## src/rtl/fpu_seq_pkg.sv

```systemverilog
// Shared definitions for the FPU operation sequencer.
//   state_t        : sequencer FSM states (IDLE / WAIT / RESULT)
//   STAT_*         : bit positions inside the one-hot FPU status word
//   DEF_LATENCY    : default number of cycles the FPU needs with stable operands
//   DEF_CNT_W      : default width of the status event counters
package fpu_seq_pkg;

  typedef enum logic [1:0] {
    IDLE   = 2'd0,
    WAIT   = 2'd1,
    RESULT = 2'd2
  } state_t;

  localparam int STAT_EXACT     = 0;
  localparam int STAT_OVERFLOW  = 1;
  localparam int STAT_UNDERFLOW = 2;
  localparam int STAT_INEXACT   = 3;

  localparam int DEF_LATENCY = 4;
  localparam int DEF_CNT_W   = 16;

endpackage

```

## src/rtl/sat_counter.sv

```systemverilog
// Saturating event counter.
//   i_clk   : clock, rising edge
//   i_rst_n : asynchronous active-low reset, clears the count
//   inc     : add one this cycle (ignored once the count is all-ones)
//   clr     : synchronous clear, wins over a same-cycle inc
//   o_cnt   : current count
module sat_counter #(
  parameter int W = 16
) (
  input  logic         i_clk,
  input  logic         i_rst_n,
  input  logic         inc,
  input  logic         clr,
  output logic [W-1:0] o_cnt
);

  logic [W-1:0] r_cnt;

  always_ff @(posedge i_clk or negedge i_rst_n) begin
    if (!i_rst_n) begin
      r_cnt <= '0;
    end else if (clr) begin
      r_cnt <= '0;
    end else if (inc && (r_cnt != {W{1'b1}})) begin
      r_cnt <= r_cnt + 1'b1;
    end
  end

  assign o_cnt = r_cnt;

endmodule

```

## src/rtl/fpu_op_sequencer.sv

```systemverilog
// Control stage wrapped around the FPU datapath. Accepts one operand pair at
// a time, holds it on the FPU operand inputs for LATENCY cycles, captures the
// FPU result/status/flag and offers them downstream. Keeps saturating counters
// of overflow, underflow and inexact results.
//   clock100KHz / reset        : clock, asynchronous active-low reset
//   in_valid/in_ready/in_a/in_b: operand handshake
//   op_A_out/op_B_out          : operands to the FPU
//   fpu_data_in/status/flags   : FPU outputs
//   res_valid/res_ready/res_*  : result handshake
//   busy                       : FSM not in IDLE
//   cnt_clr, cnt_ovf/unf/inx   : event counter clear and values
module fpu_op_sequencer
  import fpu_seq_pkg::*;
#(
  parameter int LATENCY = DEF_LATENCY,
  parameter int CNT_W   = DEF_CNT_W
) (
  input  logic             clock100KHz,
  input  logic             reset,
  input  logic             in_valid,
  output logic             in_ready,
  input  logic [31:0]      in_a,
  input  logic [31:0]      in_b,
  output logic [31:0]      op_A_out,
  output logic [31:0]      op_B_out,
  input  logic [31:0]      fpu_data_in,
  input  logic [3:0]       fpu_status_in,
  input  logic             fpu_flags_in,
  output logic             res_valid,
  input  logic             res_ready,
  output logic [31:0]      res_data,
  output logic [3:0]       res_status,
  output logic             res_flag,
  output logic             busy,
  input  logic             cnt_clr,
  output logic [CNT_W-1:0] cnt_ovf,
  output logic [CNT_W-1:0] cnt_unf,
  output logic [CNT_W-1:0] cnt_inx
);

  // Wait counter must hold the value LATENCY itself.
  localparam int WCW = (LATENCY < 2) ? 1 : $clog2(LATENCY + 1);
  localparam logic [WCW-1:0] LAT_LOAD = WCW'(LATENCY);
  localparam logic [WCW-1:0] LAT_LAST = WCW'(1);

  state_t         r_state;
  state_t         w_state_next;
  logic [WCW-1:0] r_wait_cnt;
  logic [WCW-1:0] w_wait_cnt_next;
  logic           w_in_fire;
  logic           w_capture;

  logic [31:0]    r_op_a;
  logic [31:0]    r_op_b;
  logic [31:0]    r_res_data;
  logic [3:0]     r_res_status;
  logic           r_res_flag;

  // State register
  always_ff @(posedge clock100KHz or negedge reset) begin
    if (!reset) begin
      r_state    <= IDLE;
      r_wait_cnt <= '0;
    end else begin
      r_state    <= w_state_next;
      r_wait_cnt <= w_wait_cnt_next;
    end
  end

  // Next-state logic
  always_comb begin
    w_state_next    = r_state;
    w_wait_cnt_next = r_wait_cnt;
    w_in_fire       = 1'b0;
    w_capture       = 1'b0;
    case (r_state)
      IDLE: begin
        if (in_valid) begin
          w_in_fire       = 1'b1;
          w_wait_cnt_next = LAT_LOAD;
          w_state_next    = WAIT;
        end
      end
      WAIT: begin
        w_wait_cnt_next = r_wait_cnt - 1'b1;
        // Counter value 1 marks the LATENCY-th edge after acceptance.
        if (r_wait_cnt == LAT_LAST) begin
          w_capture    = 1'b1;
          w_state_next = RESULT;
        end
      end
      RESULT: begin
        if (res_ready) begin
          w_state_next = IDLE;
        end
      end
      default: begin
        w_state_next = IDLE;
      end
    endcase
  end

  // Operand and result registers
  always_ff @(posedge clock100KHz or negedge reset) begin
    if (!reset) begin
      r_op_a       <= '0;
      r_op_b       <= '0;
      r_res_data   <= '0;
      r_res_status <= '0;
      r_res_flag   <= 1'b0;
    end else begin
      if (w_in_fire) begin
        r_op_a <= in_a;
        r_op_b <= in_b;
      end
      if (w_capture) begin
        r_res_data   <= fpu_data_in;
        r_res_status <= fpu_status_in;
        r_res_flag   <= fpu_flags_in;
      end
    end
  end

  // in_ready is forced low while reset is held so every output reads 0.
  assign in_ready   = (r_state == IDLE) && reset;
  assign busy       = (r_state != IDLE);
  assign res_valid  = (r_state == RESULT);
  assign op_A_out   = r_op_a;
  assign op_B_out   = r_op_b;
  assign res_data   = r_res_data;
  assign res_status = r_res_status;
  assign res_flag   = r_res_flag;

  // Event counters: overflow, underflow, inexact (in that order).
  localparam int CNT_BIT [3] = '{STAT_OVERFLOW, STAT_UNDERFLOW, STAT_INEXACT};
  logic [CNT_W-1:0] w_cnt [3];

  genvar gi;
  generate
    for (gi = 0; gi < 3; gi++) begin : g_cnt
      sat_counter #(
        .W (CNT_W)
      ) u_cnt (
        .i_clk   (clock100KHz),
        .i_rst_n (reset),
        .inc     (w_capture && fpu_status_in[CNT_BIT[gi]]),
        .clr     (cnt_clr),
        .o_cnt   (w_cnt[gi])
      );
    end
  endgenerate

  assign cnt_ovf = w_cnt[0];
  assign cnt_unf = w_cnt[1];
  assign cnt_inx = w_cnt[2];

endmodule

```

## config.mk

```make
export PLATFORM = asap7
export DESIGN_NAME = fpu_op_sequencer
export DESIGN_NICKNAME = d
export VERILOG_FILES = /design/src/rtl/fpu_seq_pkg.sv /design/src/rtl/sat_counter.sv /design/src/rtl/fpu_op_sequencer.sv
export SDC_FILE = /design/constraint.sdc
export NUM_CORES = 1
export LEC_CHECK = 0
export BUFFER_PORTS_ARGS = -buffer_cell BUFx2_ASAP7_75t_R
export CAP_MARGIN = 20
export CORE_UTILIZATION = 55
export CORNER = BC
export CTS_CLUSTER_SIZE = 20
export DETAILED_ROUTE_END_ITERATION = 6
export PLACE_DENSITY = 0.9
export SETUP_SLACK_MARGIN = 30.0
export SYNTH_ARGS = -nofsm -noshare
export SYNTH_HDL_FRONTEND = slang
export SYNTH_SLANG_ARGS = --single-unit
```

## constraint.sdc

```tcl
# times in ps, capacitances in fF
create_clock -name clock100KHz -period 462 [get_ports clock100KHz]
set_input_delay 92.4 -clock clock100KHz [delete_from_list [all_inputs] [get_ports clock100KHz]]
set_output_delay 92.4 -clock clock100KHz [all_outputs]
set_load 2 [all_outputs]
```

## asap7_excerpts/config.mk

```make
# Some lines of asap7/config.mk
# The design's config.mk overrides what is set with ?=.
export DONT_USE_CELLS          = *x1p*_ASAP7* *xp*_ASAP7*
export DONT_USE_CELLS          += SDF* ICG*
export PLACE_DENSITY ?= 0.60
export MIN_ROUTING_LAYER       ?= M2
export MIN_CLK_ROUTING_LAYER   ?= M4
export MAX_ROUTING_LAYER       ?= M7
```

## asap7_excerpts/tech.lef

```lef
# Some lines of asap7/lef/asap7_tech_1x_201209.lef
LAYER M1
  TYPE ROUTING ;
  DIRECTION VERTICAL ;
  PITCH 0.036 ;
  WIDTH 0.018 ;
END M1
LAYER M2
  TYPE ROUTING ;
  DIRECTION HORIZONTAL ;
  WIDTH 0.018 ;
  PITCH 0.045 0.036 ;
END M2
LAYER M3
  TYPE ROUTING ;
  DIRECTION VERTICAL ;
  PITCH 0.036 ;
  WIDTH 0.018 ;
END M3
LAYER M4
  TYPE ROUTING ;
  DIRECTION HORIZONTAL ;
  PITCH 0.048 ;
  WIDTH 0.024 ;
END M4
LAYER M5
  TYPE ROUTING ;
  DIRECTION VERTICAL ;
  PITCH 0.048 ;
  WIDTH 0.024 ;
END M5
LAYER M6
  TYPE ROUTING ;
  DIRECTION HORIZONTAL ;
  PITCH 0.064 ;
  WIDTH 0.032 ;
END M6
LAYER M7
  TYPE ROUTING ;
  DIRECTION VERTICAL ;
  PITCH 0.064 ;
  WIDTH 0.032 ;
  TYPE ROUTING ;
  DIRECTION VERTICAL ;
END M7
# Some lines of asap7/lef/asap7sc7p5t_28_R_1x_220121a.lef
SITE asap7sc7p5t
  CLASS CORE ;
  SIZE 0.054 BY 0.270 ;
END asap7sc7p5t
```

## asap7_excerpts/setRC.tcl

```tcl
# Some lines of asap7/setRC.tcl
# Resistance in kohm and capacitance in fF, per um of wire. Final timing uses extracted values instead.
set_layer_rc -layer M2 -resistance 4.62311E-02 -capacitance 1.84542E-01
set_layer_rc -layer M3 -resistance 3.63251E-02 -capacitance 1.53955E-01
set_layer_rc -layer M4 -resistance 2.03083E-02 -capacitance 1.89434E-01
set_layer_rc -layer M5 -resistance 1.93005E-02 -capacitance 1.71593E-01
set_layer_rc -layer M6 -resistance 1.18619E-02 -capacitance 1.76146E-01
set_layer_rc -layer M7 -resistance 1.25311E-02 -capacitance 1.47030E-01
set_wire_rc -signal -resistance 3.23151E-02 -capacitance 1.73323E-01
set_wire_rc -clock -resistance 5.13971E-02 -capacitance 1.44549E-01
```

## asap7_excerpts/cells.lib

```liberty
/* Excerpt of the cell library that the flow read, with its values unchanged. It holds, for a
   selection of cell families, the type with the most instances after synthesis of run 1. It also
   covers part of the worst setup path after synthesis of run 1. Delay tables are given for some
   arcs of that path, cut to the rows and columns near its slews and loads. All files have the units
   and conditions of the first. Other cells, attributes and tables are omitted. */
/* asap7/lib/NLDM/asap7sc7p5t_AO_RVT_FF_nldm_211120.lib.gz */
library (asap7sc7p5t_AO_RVT_FF_nldm_211120) {
  delay_model : table_lookup;
  capacitive_load_unit (1,ff);
  leakage_power_unit : "1pW";
  time_unit : "1ps";
  voltage_unit : "1V";
  nom_temperature : 0;
  nom_voltage : 0.77;
  operating_conditions (PVT_0P77V_0C) {
    process : 1;
    temperature : 0;
    voltage : 0.77;
  }
  lu_table_template (delay_template_7x7_x1) {
    variable_1 : input_net_transition;
    variable_2 : total_output_net_capacitance;
  }
  cell (AO21x1_ASAP7_75t_R) {
    area : 0.08748;
    leakage_power () {
      value : 82.0151;
    }
    pin (Y) {
      direction : output;
      function : "(A1 * A2) + (B)";
    }
    pin (A1) {
      direction : input;
      capacitance : 0.620008;
    }
    pin (A2) {
      direction : input;
      capacitance : 0.634173;
    }
    pin (B) {
      direction : input;
      capacitance : 0.634463;
    }
  }
  cell (AOI21x1_ASAP7_75t_R) {
    area : 0.11664;
    pin (Y) {
      direction : output;
      function : "(!A1 * !B) + (!A2 * !B)";
      timing () {
        related_pin : "A2";
        timing_sense : negative_unate;
        timing_type : combinational;
        cell_rise (delay_template_7x7_x1) {
          index_1 ("10, 20");
          index_2 ("0.36, 0.72");
          values ( \
            "7.76555, 8.77546", \
            "9.39493, 10.5845" \
          );
        }
      }
    }
    pin (A1) {
      direction : input;
      capacitance : 1.23979;
    }
    pin (A2) {
      direction : input;
      capacitance : 1.08977;
    }
    pin (B) {
      direction : input;
      capacitance : 1.24162;
    }
  }
}
/* asap7/lib/NLDM/asap7sc7p5t_INVBUF_RVT_FF_nldm_220122.lib.gz */
library (asap7sc7p5t_INVBUF_RVT_FF_nldm_211120) {
  lu_table_template (delay_template_7x7_x1) {
    variable_1 : input_net_transition;
    variable_2 : total_output_net_capacitance;
  }
  cell (BUFx3_ASAP7_75t_R) {
    area : 0.08748;
    pin (Y) {
      direction : output;
      function : "A";
      timing () {
        related_pin : "A";
        timing_sense : positive_unate;
        timing_type : combinational;
        cell_fall (delay_template_7x7_x1) {
          index_1 ("5, 10, 20");
          index_2 ("5.76, 11.52");
          values ( \
            "16.5021, 21.2998", \
            "18.1104, 22.91", \
            "21.196, 26.0084" \
          );
        }
      }
    }
    pin (A) {
      direction : input;
      capacitance : 0.693513;
    }
  }
  cell (INVx1_ASAP7_75t_R) {
    area : 0.04374;
    leakage_power () {
      value : 32.6162;
    }
    pin (Y) {
      direction : output;
      function : "!A";
      timing () {
        related_pin : "A";
        timing_sense : negative_unate;
        timing_type : combinational;
        cell_fall (delay_template_7x7_x1) {
          index_1 ("5, 10");
          index_2 ("0.72, 1.44, 2.88");
          values ( \
            "4.69356, 6.37879, 9.72935", \
            "5.91043, 7.93671, 11.3697" \
          );
        }
      }
    }
    pin (A) {
      direction : input;
      capacitance : 0.683716;
    }
  }
}
/* asap7/lib/NLDM/asap7sc7p5t_SIMPLE_RVT_FF_nldm_211120.lib.gz */
library (asap7sc7p5t_SIMPLE_RVT_FF_nldm_250407) {
  lu_table_template (delay_template_7x7) {
    variable_1 : input_net_transition;
    variable_2 : total_output_net_capacitance;
  }
  cell (AND2x2_ASAP7_75t_R) {
    area : 0.08748;
    cell_leakage_power : 91.3895;
    leakage_power () {
      value : 91.3895;
    }
    pin (Y) {
      direction : output;
      function : "(A * B)";
    }
    pin (A) {
      direction : input;
      capacitance : 0.565527;
    }
    pin (B) {
      direction : input;
      capacitance : 0.577011;
    }
  }
  cell (NOR2x1_ASAP7_75t_R) {
    area : 0.08748;
    cell_leakage_power : 45.8729;
    leakage_power () {
      value : 45.8729;
    }
    pin (Y) {
      direction : output;
      function : "(!A * !B)";
    }
    pin (A) {
      direction : input;
      capacitance : 1.08944;
    }
    pin (B) {
      direction : input;
      capacitance : 1.10419;
    }
  }
  cell (OR3x1_ASAP7_75t_R) {
    area : 0.08748;
    pin (Y) {
      direction : output;
      function : "(A) + (B) + (C)";
      timing () {
        related_pin : "A";
        timing_sense : positive_unate;
        timing_type : combinational;
        cell_fall (delay_template_7x7) {
          index_1 ("20, 40, 80");
          index_2 ("0.72, 1.44");
          values ( \
            "22.079, 24.6317", \
            "26.5332, 29.1725", \
            "33.1559, 35.8486" \
          );
        }
      }
    }
    pin (A) {
      direction : input;
      capacitance : 0.653695;
    }
    pin (B) {
      direction : input;
      capacitance : 0.613187;
    }
    pin (C) {
      direction : input;
      capacitance : 0.646268;
    }
  }
  cell (OR4x1_ASAP7_75t_R) {
    area : 0.10206;
    pin (Y) {
      direction : output;
      function : "(A) + (B) + (C) + (D)";
      timing () {
        related_pin : "D";
        timing_sense : positive_unate;
        timing_type : combinational;
        cell_fall (delay_template_7x7) {
          index_1 ("10, 20");
          index_2 ("0.72, 1.44");
          values ( \
            "26.2724, 29.148", \
            "27.7786, 30.6621" \
          );
        }
      }
    }
    pin (A) {
      direction : input;
      capacitance : 0.65693;
    }
    pin (B) {
      direction : input;
      capacitance : 0.613645;
    }
    pin (C) {
      direction : input;
      capacitance : 0.612334;
    }
    pin (D) {
      direction : input;
      capacitance : 0.630443;
    }
  }
  cell (OR5x1_ASAP7_75t_R) {
    area : 0.11664;
    pin (Y) {
      direction : output;
      function : "(A) + (B) + (C) + (D) + (E)";
      timing () {
        related_pin : "D";
        timing_sense : positive_unate;
        timing_type : combinational;
        cell_fall (delay_template_7x7) {
          index_1 ("5, 10");
          index_2 ("2.88, 5.76");
          values ( \
            "39.3472, 47.8413", \
            "40.2692, 48.7728" \
          );
        }
      }
    }
    pin (A) {
      direction : input;
      capacitance : 0.56734;
    }
    pin (B) {
      direction : input;
      capacitance : 0.522478;
    }
    pin (C) {
      direction : input;
      capacitance : 0.520474;
    }
    pin (D) {
      direction : input;
      capacitance : 0.52088;
    }
    pin (E) {
      direction : input;
      capacitance : 0.561649;
    }
  }
}
/* asap7/lib/NLDM/asap7sc7p5t_SEQ_RVT_FF_nldm_220123.lib */
library (asap7sc7p5t_SEQ_RVT_FF_nldm_220123) {
  cell (DFFASRHQNx1_ASAP7_75t_R) {
    area : 0.37908;
    leakage_power () {
      value : 190.671;
    }
    pin (QN) {
      direction : output;
      function : "IQN";
    }
    pin (CLK) {
      direction : input;
      capacitance : 0.503152;
    }
    pin (D) {
      direction : input;
      capacitance : 0.623429;
    }
    pin (RESETN) {
      direction : input;
      capacitance : 0.802909;
    }
    pin (SETN) {
      direction : input;
      capacitance : 1.16446;
    }
    ff (IQN,IQNN) {
      clear : "!SETN";
      clocked_on : "CLK";
      next_state : "!D";
      preset : "!RESETN";
    }
  }
}
```

== The excerpt's cells in the synthesized netlist of run 1 ==
{| class="wikitable"
|+ Cells by type
! library cell !! count !! area (um^2)
|-
| INVx1 || 166 || 7.261
|-
| DFFASRHQNx1 || 154 || 58.378
|-
| AO21x1 || 114 || 9.973
|-
| AND2x2 || 70 || 6.124
|-
| NOR2x1 || 45 || 3.937
|-
| OR3x1 || 29 || 2.537
|-
| OR4x1 || 12 || 1.225
|-
| AOI21x1 || 11 || 1.283
|-
| OR5x1 || 7 || 0.816
|-
| BUFx3 || 5 || 0.437
|-
| other types (22) || 145 || 15.426
|-
| total || 758 || 107.396
|}

== Cell delays on the worst setup path before layout of run 1 ==
Ideal clock, no wire load.

* Kind: input to register
* Input arrival: 92.4 ps

{| class="wikitable"
|+ Arc by arc
! library cell !! arc !! edges !! input slew (ps) !! fanout !! output load (fF) !! cell delay (ps) !! output arrival (ps)
|-
| INVx1 || A->Y || rise->fall || 0.0 || 1 || 0.52 || 3.1 || 95.5
|-
| OR5x1 || D->Y || fall->fall || 3.1 || 3 || 3.46 || 40.7 || 136.2
|-
| OR3x1 || A->Y || fall->fall || 25.6 || 1 || 0.69 || 23.2 || 159.5
|-
| BUFx3 || A->Y || fall->fall || 8.7 || 8 || 6.34 || 18.2 || 177.6
|-
| OR4x1 || D->Y || fall->fall || 13.7 || 1 || 1.09 || 28.3 || 205.9
|-
| AOI21x1 || A2->Y || fall->rise || 12.3 || 1 || 0.62 || 8.9 || 214.9
|}

* Data arrival time: 214.9 ps
* Required time: 446.6 ps
* Path slack: 231.7 ps

==> results.sh, run 1 <==
export IMPL_vias_per_cell=6.48
export IMPL_path_class="flop to output pin"
export IMPL_max_freq_mhz=3560
export IMPL_hold_violations=0
export IMPL_status="finished, final reports clean"
export IMPL_holdWs_ps=34.7
export IMPL_gp_congestion=0.567
export IMPL_layout_setup_ws_ps=181
export IMPL_setup_viol=0
export IMPL_ys_async_sr_fraction=1.00
export IMPL_grt_ovfl_total=0
export IMPL_chipHeight_um=16.0
export IMPL_clkSinkCount=154
export IMPL_final_area_um2=139
export IMPL_worst_pin_slew_ps=187
export IMPL_placementRows=51
export IMPL_final_antenna_net_count=0
export IMPL_yosysMostFrequentCell="INVx1"
export IMPL_cts_resized=0
export IMPL_yosys_warnings=1
export IMPL_dr_total_vias=8204
export IMPL_die_area_um2=255
export IMPL_cts_buffers_inserted=17
export IMPL_diodes=0
export IMPL_yosysTopAreaCell="DFFASRHQNx1"
export IMPL_slew_headroom=0.415
export IMPL_routed_wl_mm=2.40
export IMPL_fin_crit_ps=281
export IMPL_rsz0062_at_grt="no"
export IMPL_grtUsageTotal=0.114
export IMPL_crit_required_ps=370
export IMPL_area_growth_pct=29.1
export IMPL_io_buffers=257
export IMPL_clk_path_buf_depth=2
export IMPL_clock_root_buffer="BUFx4"
export IMPL_ys_seq_elements=154
export IMPL_power_mw=2.01
export IMPL_cts_clk_slew_worst_paths_ps=14
export IMPL_ctsHoldBuffers=0
export IMPL_io_pins=258
export IMPL_synth_cell_area_um2=107
export IMPL_synth_area_leaders="DFFASRHQNx1 54%, AO21x1 9.3%, INVx1 6.8%, AND2x2 5.7%, NOR2x1 3.7%"
export IMPL_layout_cells_non_filler=1267
export IMPL_timing_max_cap_violations=0
export IMPL_synth_ff_type="DFFASRHQNx1"
export IMPL_utilization=0.723
export IMPL_critPathMaxFanout=8
export IMPL_drtPass1Iterations=4
export IMPL_routedWlPerCell_um=1.90
export IMPL_finalClockSkew_ps=4.44
export IMPL_maxSlewViolCount=0
export IMPL_p_per_area_nw_per_um2=14500
export IMPL_drive_gt1_frac=0.347
export IMPL_min_path_type="input pin to asynchronous set/reset pin"
export IMPL_fin_tns_setup_ps=0
export IMPL_leakage_nw=63.3
export IMPL_endpoint_kind="output pin"
export IMPL_netlist_instances=758
export IMPL_h_tree_depth=4
export IMPL_cts_tree="done"
export IMPL_dp_slack_ps=169
export IMPL_ir_drop_mv=4.70
export IMPL_grt_pass1_wl_mm=3.79
export IMPL_die_x_um=16.0
export IMPL_first_iter_violations=203
export IMPL_initial_utilization=0.560
export IMPL_clock_latency_ps=63
export IMPL_dpl_cell_area_um2=133
export IMPL_post_cts_setup_buffers=0
export IMPL_hpwl_mm=1.81
export IMPL_grt_pass1_vias=7477
export IMPL_drc_errors=0
export IMPL_grt_max_degree=73
export IMPL_synth_common_cells="166 x INVx1, 154 x DFFASRHQNx1, 114 x AO21x1"
export IMPL_arrival_ps=188
export IMPL_crit_path_start_kind="flop"
export IMPL_coreArea_um2=192
export IMPL_syn_area_per_cell_um2=0.142
export IMPL_dpl_cell_count=1234
export IMPL_synth_top_cell_area_share=0.544
export IMPL_ys_types=32
export IMPL_period_share=0.608
export IMPL_seq_area_frac_synth=0.544
export IMPL_nNetsFinal=1258
layout make-up:
cell class              instances  area (µm²)
multi-input cells             398        38.8
clock inverters                14        1.78
fillers                       944        53.2
clock buffers                  18        3.44
flip-flops and latches        154        58.4
tie cells                     154        6.74
repair buffers                261        19.3
well taps                     102        2.97
inverters                     166        7.26
power by group:
| group | internal [mW] | total, mW | switching, mW | leakage [nW] |
|---|---|---|---|---|
| Sequential | 0.658 | 0.751 | 0.0926 | 16.8 |
| Clock | 0.229 | 0.448 | 0.219 | 4.32 |
| Combinational | 0.384 | 0.808 | 0.424 | 42.1 |
| Total | 1.27 | 2.01 | 0.735 | 63.3 |
path summary, 6_finish.rpt:
path / from / to / slack (ps) / cells after the start
hold reg to reg: res_status[1] / res_status[1] / 38 / 1
hold / removal: reset / op_A_out[25] / 35 / 1
setup reg to reg: r_state[0] / op_B_out[30] / 202 / 4
max in group asynchronous: reset / g_cnt[0].u_cnt.o_cnt[1] / 307 / 2
min in group clock100KHz: res_status[1] / res_status[1] / 38 / 1
setup / recovery: r_state[1] / res_valid / 181 / 3
routing by layer:
metal / global-route usage / vias to the layer above / routed length (µm)
M1: - / 3028 / -
M2: 0.271 / 4347 / 798
M3: 0.213 / 670 / 1130
M4: 0.0408 / 151 / 345
M5: 0.0388 / 4 / 131
M6: 0 / 4 / 0
M7: 0 / - / 0
cells in the final DEF, fill, tap and decap left out, types with 2 or more instances in the layout:
cell type and instances:
BUFx2 257, INVx1 166, DFFASRHQNx1 154, TIEHIx1 154
AO21x1 114, AND2x2 70, NOR2x1 44, OR3x1 29
AND3x1 21, OAI21x1 20, BUFx10 16, OR4x1 12
AOI21x1 11, NAND2x1 10, OR2x2 10, OA211x2 10
OA21x2 7, OR5x1 7, NOR3x1 7, INVx5 7
AND5x1 5, XNOR2x2 4, INVx4 4, BUFx3 4
AOI211x1 3, OR2x4 2, AOI221x1 2, AND3x2 2
OAI22x1 2, CKINVDCx5p33 2
state kept, by name, indices dropped and copies added, names as in the netlist:
name	count
g_cnt.u_cnt.o_cnt	48
op_A_out	32
op_B_out	32
res_data	32
res_status	4
r_wait_cnt	3
r_state	2
res_flag	1
cells by family after synthesis:
logic type,Yosys count,share of synthesized area
flip-flops,154,0.544
AO/OA/AOI/OAI,172,0.161
buffers and inverters,205,0.0954
other,1,0.000407
XOR/XNOR,4,0.00597
AND/OR/NAND/NOR,222,0.193
worst max-delay path: stages (launching register included):
cell and delay [ps]:
DFFASRHQNx1 63, INVx1 23, AND2x2 22, BUFx2 17
No activity file was read; power rests on OpenSTA's default activity.
==> run 2, diff against run 1 <==
Settings changed: CORE_UTILIZATION 55 to 53, PLACE_DENSITY 0.9 to 0.87.
Clock period 462 ps to 260 ps, I/O delays scaled along.
==> results.sh, run 2 (synthesis results as in run 1) <==
export IMPL_final_antenna_net_count=0
export IMPL_die_x_um=16.2
export IMPL_grt_pass1_wl_mm=3.75
export IMPL_clock_latency_ps=63
export IMPL_nNetsFinal=1297
export IMPL_crit_required_ps=307
export IMPL_slew_headroom=0.450
export IMPL_timing_max_cap_violations=0
export IMPL_reg2reg_from="g_cnt[0].u_cnt.o_cnt[2]"
export IMPL_arrival_ps=274
export IMPL_crit_path_start_kind="flop"
export IMPL_fin_crit_ps=227
export IMPL_rr_endpoint="g_cnt[0].u_cnt.o_cnt[10]"
export IMPL_worst_pin_slew_ps=176
export IMPL_diodes=0
export IMPL_layout_common_cells="279 x BUFx2, 166 x INVx1, 154 x DFFASRHQNx1, 154 x TIEHIx1, 114 x AO21x1"
export IMPL_cts_clk_slew_worst_paths_ps=14
export IMPL_final_common_cell="BUFx2"
export IMPL_initial_utilization=0.539
export IMPL_grt_ovfl_total=0
export IMPL_io_buffers=257
export IMPL_rsz0062_at_grt="no"
export IMPL_leakage_nw=66.8
export IMPL_grt_pass1_vias=7541
export IMPL_maxSlewViolCount=0
export IMPL_setup_worst_path_end="g_cnt[0].u_cnt.o_cnt[10]"
export IMPL_status="finished, final reports clean"
export IMPL_vias_per_cell=6.30
export IMPL_die_area_um2=264
export IMPL_area_growth_pct=32.7
export IMPL_max_freq_mhz=4400
export IMPL_min_path_type="input pin to flop"
export IMPL_ff2ff_setup_slack_ps=33
export IMPL_fin_tns_setup_ps=0
export IMPL_ir_drop_mv=7.52
export IMPL_drtPass1Iterations=3
export IMPL_first_iter_violations=270
export IMPL_finalClockSkew_ps=4.34
export IMPL_endpoint_kind="flop"
export IMPL_hpwl_mm=1.83
export IMPL_gp_congestion=0.565
export IMPL_hold_violations=0
export IMPL_h_tree_depth=4
export IMPL_route_m3_wl_mm=1.16
export IMPL_cts_tree="done"
export IMPL_crit_start="g_cnt[0].u_cnt.o_cnt[2]"
export IMPL_wl_m2_um=786
export IMPL_routed_wl_mm=2.43
export IMPL_coreArea_um2=199
export IMPL_dr_total_vias=8237
export IMPL_p_per_area_nw_per_um2=25600
export IMPL_routed_top_layer="M5"
export IMPL_period_share=0.873
export IMPL_clock_root_buffer="BUFx4"
export IMPL_drive_gt1_frac=0.369
export IMPL_cts_buffers_inserted=17
export IMPL_clk_path_buf_depth=2
export IMPL_routedWlPerCell_um=1.86
export IMPL_chipHeight_um=16.2
export IMPL_clkSinkCount=154
export IMPL_reg2regPathDepth=5
export IMPL_path_class="flop to flop"
export IMPL_routed_wl_m4_um=337
export IMPL_critPathMaxFanout=7
export IMPL_drc_errors=0
export IMPL_placementRows=52
export IMPL_grtUsageTotal=0.110
export IMPL_largest_reg_flops=48
export IMPL_setup_viol=0
export IMPL_grt_max_degree=85
export IMPL_io_pins=258
export IMPL_power_mw=3.64
[run 2: what timing repair did]
item,CTS,global route
gates cloned,0,1
setup endpoints to repair,1,14
hold endpoints to repair,12,19
setup buffers,2,2
pin swaps,0,2
hold buffers,3,19
gates resized for setup,0,1
[run 2: area by class of cell]
type / count / area [µm²]
Inverter: 166 / 7.26
Clock inverter: 12 / 1.87
Timing Repair Buffer: 299 / 22.5
Sequential cell: 154 / 58.4
Fill cell: 1001 / 56.8
Tie cell: 154 / 6.74
Multi-Input combinational cell: 399 / 38.9
Tap cell: 104 / 3.03
Clock buffer: 20 / 3.91
[run 2: critical path, stage by stage, from the launching register on]
cell and delay [ps]:
DFFASRHQNx1 46, OR4x2 39, OR5x1 42, OA211x2 41, NAND3x2 18, AND3x2 22
[run 2: power breakdown]
| part | leakage (nW) | switching [mW] | internal (mW) | total (mW) |
|---|---|---|---|---|
| registers | 16.8 | 0.150 | 1.17 | 1.32 |
| logic | 45.3 | 0.777 | 0.703 | 1.48 |
| clock network | 4.70 | 0.388 | 0.454 | 0.843 |
| total | 66.8 | 1.31 | 2.33 | 3.64 |
[run 2: worst min path at each step]
| stage | startpoint | end | slack, ps | cells past startpoint |
|---|---|---|---|---|
| floorplan | reset | g_cnt[0].u_cnt.o_cnt[0] | 35 | 0 |
| global placement | res_status[3] | res_status[3] | 38 | 1 |
| detailed placement | res_status[2] | res_status[2] | 39 | 1 |
| CTS | fpu_data_in[5] | res_data[5] | 0.1 | 2 |
| global route | fpu_data_in[15] | res_data[15] | -0.1 | 2 |
| finish | fpu_data_in[15] | res_data[15] | 3 | 2 |
[run 2: per-layer routing]
layer / up-vias / track usage
M5: 0 / 0.0433
M7: - / 0
M6: 0 / 0
M2: 4342 / 0.248
M3: 632 / 0.213
M1: 3109 / -
M4: 154 / 0.0375
[run 2: stage by stage]
stage	setup slack, ps	instances	instance area, µm²	utilization	hold WS (ps)
global route	29.6	1308	143	0.715	-0.146
global placement	38.1	1249	135	0.675	38.5
finish	33.0	1308	143	0.715	2.88
CTS	30.2	1286	141	0.706	0.128
floorplan	32.8	911	114	-	35.1
detailed placement	35.5	1249	135	0.675	38.6
==> run 3, diff against run 2 <==
Settings changed: CORE_ASPECT_RATIO set to 0.8.
==> results.sh, run 3 (synthesis results as in run 1) <==
export IMPL_status="finished, final reports clean"
export IMPL_placementRows=46
export IMPL_area_growth_pct=33.0
export IMPL_whs_path_depth=2
export IMPL_grtUsageTotal=0.111
export IMPL_clockPowerShare=0.229
export IMPL_endpoint_kind="flop"
export IMPL_reg2regPathDepth=6
export IMPL_maxSlewViolCount=0
export IMPL_p_per_area_nw_per_um2=25700
export IMPL_p_int_mw=2.35
export IMPL_cts_buffers_inserted=17
export IMPL_slew_headroom=0.0679
export IMPL_die_x_um=17.9
export IMPL_arrival_ps=271
export IMPL_crit_required_ps=307
export IMPL_clk_path_buf_depth=2
export IMPL_worst_pin_slew_ps=298
export IMPL_slowest_delay_ps=50
export IMPL_routedWlPerCell_um=1.89
export IMPL_finalClockSkew_ps=3.93
export IMPL_crit_path_start_kind="flop"
export IMPL_clkSinkCount=154
export IMPL_chipHeight_um=14.7
export IMPL_vias_per_cell=6.46
export IMPL_critPathMaxFanout=5
export IMPL_dr_total_vias=8460
export IMPL_setup_viol=0
export IMPL_drc_errors=0
export IMPL_h_tree_depth=4
export IMPL_grt_max_degree=129
export IMPL_io_pins=258
export IMPL_final_antenna_net_count=0
export IMPL_min_path_type="input pin to flop"
export IMPL_routed_wl_mm=2.48
export IMPL_switching_share=0.357
export IMPL_p_switching_mw=1.31
export IMPL_diodes=0
export IMPL_coreArea_um2=197
export IMPL_largest_reg_flops=48
export IMPL_drive_gt1_frac=0.376
export IMPL_hpwl_mm=1.84
export IMPL_ir_drop_mv=12.2
export IMPL_nNetsFinal=1311
export IMPL_die_area_um2=264
export IMPL_slowest_stage="DFFASRHQNx1"
export IMPL_layout_common_cells="285 x BUFx2, 166 x INVx1, 154 x DFFASRHQNx1, 154 x TIEHIx1, 114 x AO21x1"
export IMPL_fin_crit_ps=224
export IMPL_fin_tns_setup_ps=0
export IMPL_holdWs_ps=2.67
export IMPL_io_buffers=257
export IMPL_initial_utilization=0.545
export IMPL_clock_latency_ps=62
export IMPL_grt_pass1_vias=7581
export IMPL_final_common_cell="BUFx2"
export IMPL_gp_congestion=0.551
export IMPL_path_class="flop to flop"
export IMPL_leakage_nw=67.7
export IMPL_hold_violations=0
export IMPL_path_cells="OR4x2 -> OR5x1 -> BUFx3 -> OA21x2 -> XNOR2x2 -> AND2x2"
export IMPL_rsz0062_at_grt="no"
export IMPL_grt_pass1_wl_mm=3.77
export IMPL_grt_ovfl_total=0
export IMPL_cts_clk_slew_worst_paths_ps=13
export IMPL_first_iter_violations=242
export IMPL_drtPass1Iterations=4
export IMPL_cts_tree="done"
export IMPL_period_share=0.861
export IMPL_timing_max_cap_violations=0
export IMPL_clock_root_buffer="BUFx4"
export IMPL_max_freq_mhz=4470
export IMPL_p_comb_frac=0.411
export IMPL_fillers=1008
export IMPL_seq_power_share=0.360
-- run 3: critical path: cells and delay by family (launching register included) --
kind	cells	cell delay (ps)
AO/OA/AOI/OAI	1	24
XOR/XNOR	1	23
buffers and inverters	1	18
flip-flops	1	50
AND/OR/NAND/NOR	3	92
-- run 3: final timing paths --
kind | from | endpoint | slack (ps)
min in group asynchronous | reset | g_cnt[1].u_cnt.o_cnt[14] | 7
max in group asynchronous | reset | res_data[16] | 160
worst max register to register | g_cnt[0].u_cnt.o_cnt[3] | g_cnt[0].u_cnt.o_cnt[0] | 36
worst min-delay path | fpu_data_in[29] | res_data[29] | 3
worst max-delay path | g_cnt[0].u_cnt.o_cnt[3] | g_cnt[0].u_cnt.o_cnt[0] | 36
worst min register to register | res_status[1] | res_status[1] | 39
-- run 3: timing repair --
item	in CTS	in global routing
endpoints found under the hold margin	1	27
gates cloned	1	0
endpoints found under the setup margin	8	7
pin swaps	1	3
setup buffers	8	3
resized for setup	0	1
hold buffers	1	27
-- run 3: power by group through the flow --
stage	Sequential (mW)	Clock (mW)	Combinational, mW
global placement	1.34	0	1.44
finish	1.32	0.838	1.51
floorplan	1.32	0	1.00
CTS	1.32	0.844	1.50
global route	1.33	0.872	1.58
detailed placement	1.34	0	1.46
-- run 3: final cells by class --
class	instances	area, µm²	share of cell area
Inverter	166	7.26	0.0508
Tap cell	92	2.68	0.0188
Clock buffer	21	4.08	0.0286
Sequential cell	154	58.4	0.409
Multi-Input combinational cell	399	38.9	0.272
Clock inverter	11	1.22	0.00857
Timing Repair Buffer	313	23.6	0.165
Tie cell	154	6.74	0.0471
-- run 3: metal layers --
metal / track usage / wire (µm) / up-vias
M3: 0.201 / 1110 / 746
M6: 0 / 0 / 0
M7: 0 / 0 / -
M4: 0.0462 / 403 / 129
M1: - / - / 3137
M5: 0.0378 / 124 / 0
M2: 0.268 / 839 / 4448
-- run 3: per-stage QoR --
stage / power (mW) / instances / util / worst slack, ps / area, µm²
2_1_floorplan: 2.32 / 911 / - / 32.8 / 114
3_3_place_gp: 2.78 / 1238 / 0.682 / 30.7 / 134
3_5_place_dp: 2.80 / 1238 / 0.682 / 25.5 / 134
4_1_cts: 3.66 / 1280 / 0.713 / 32.7 / 141
5_1_grt: 3.78 / 1310 / 0.725 / 30.1 / 143
6_report: 3.66 / 1310 / 0.725 / 36.1 / 143
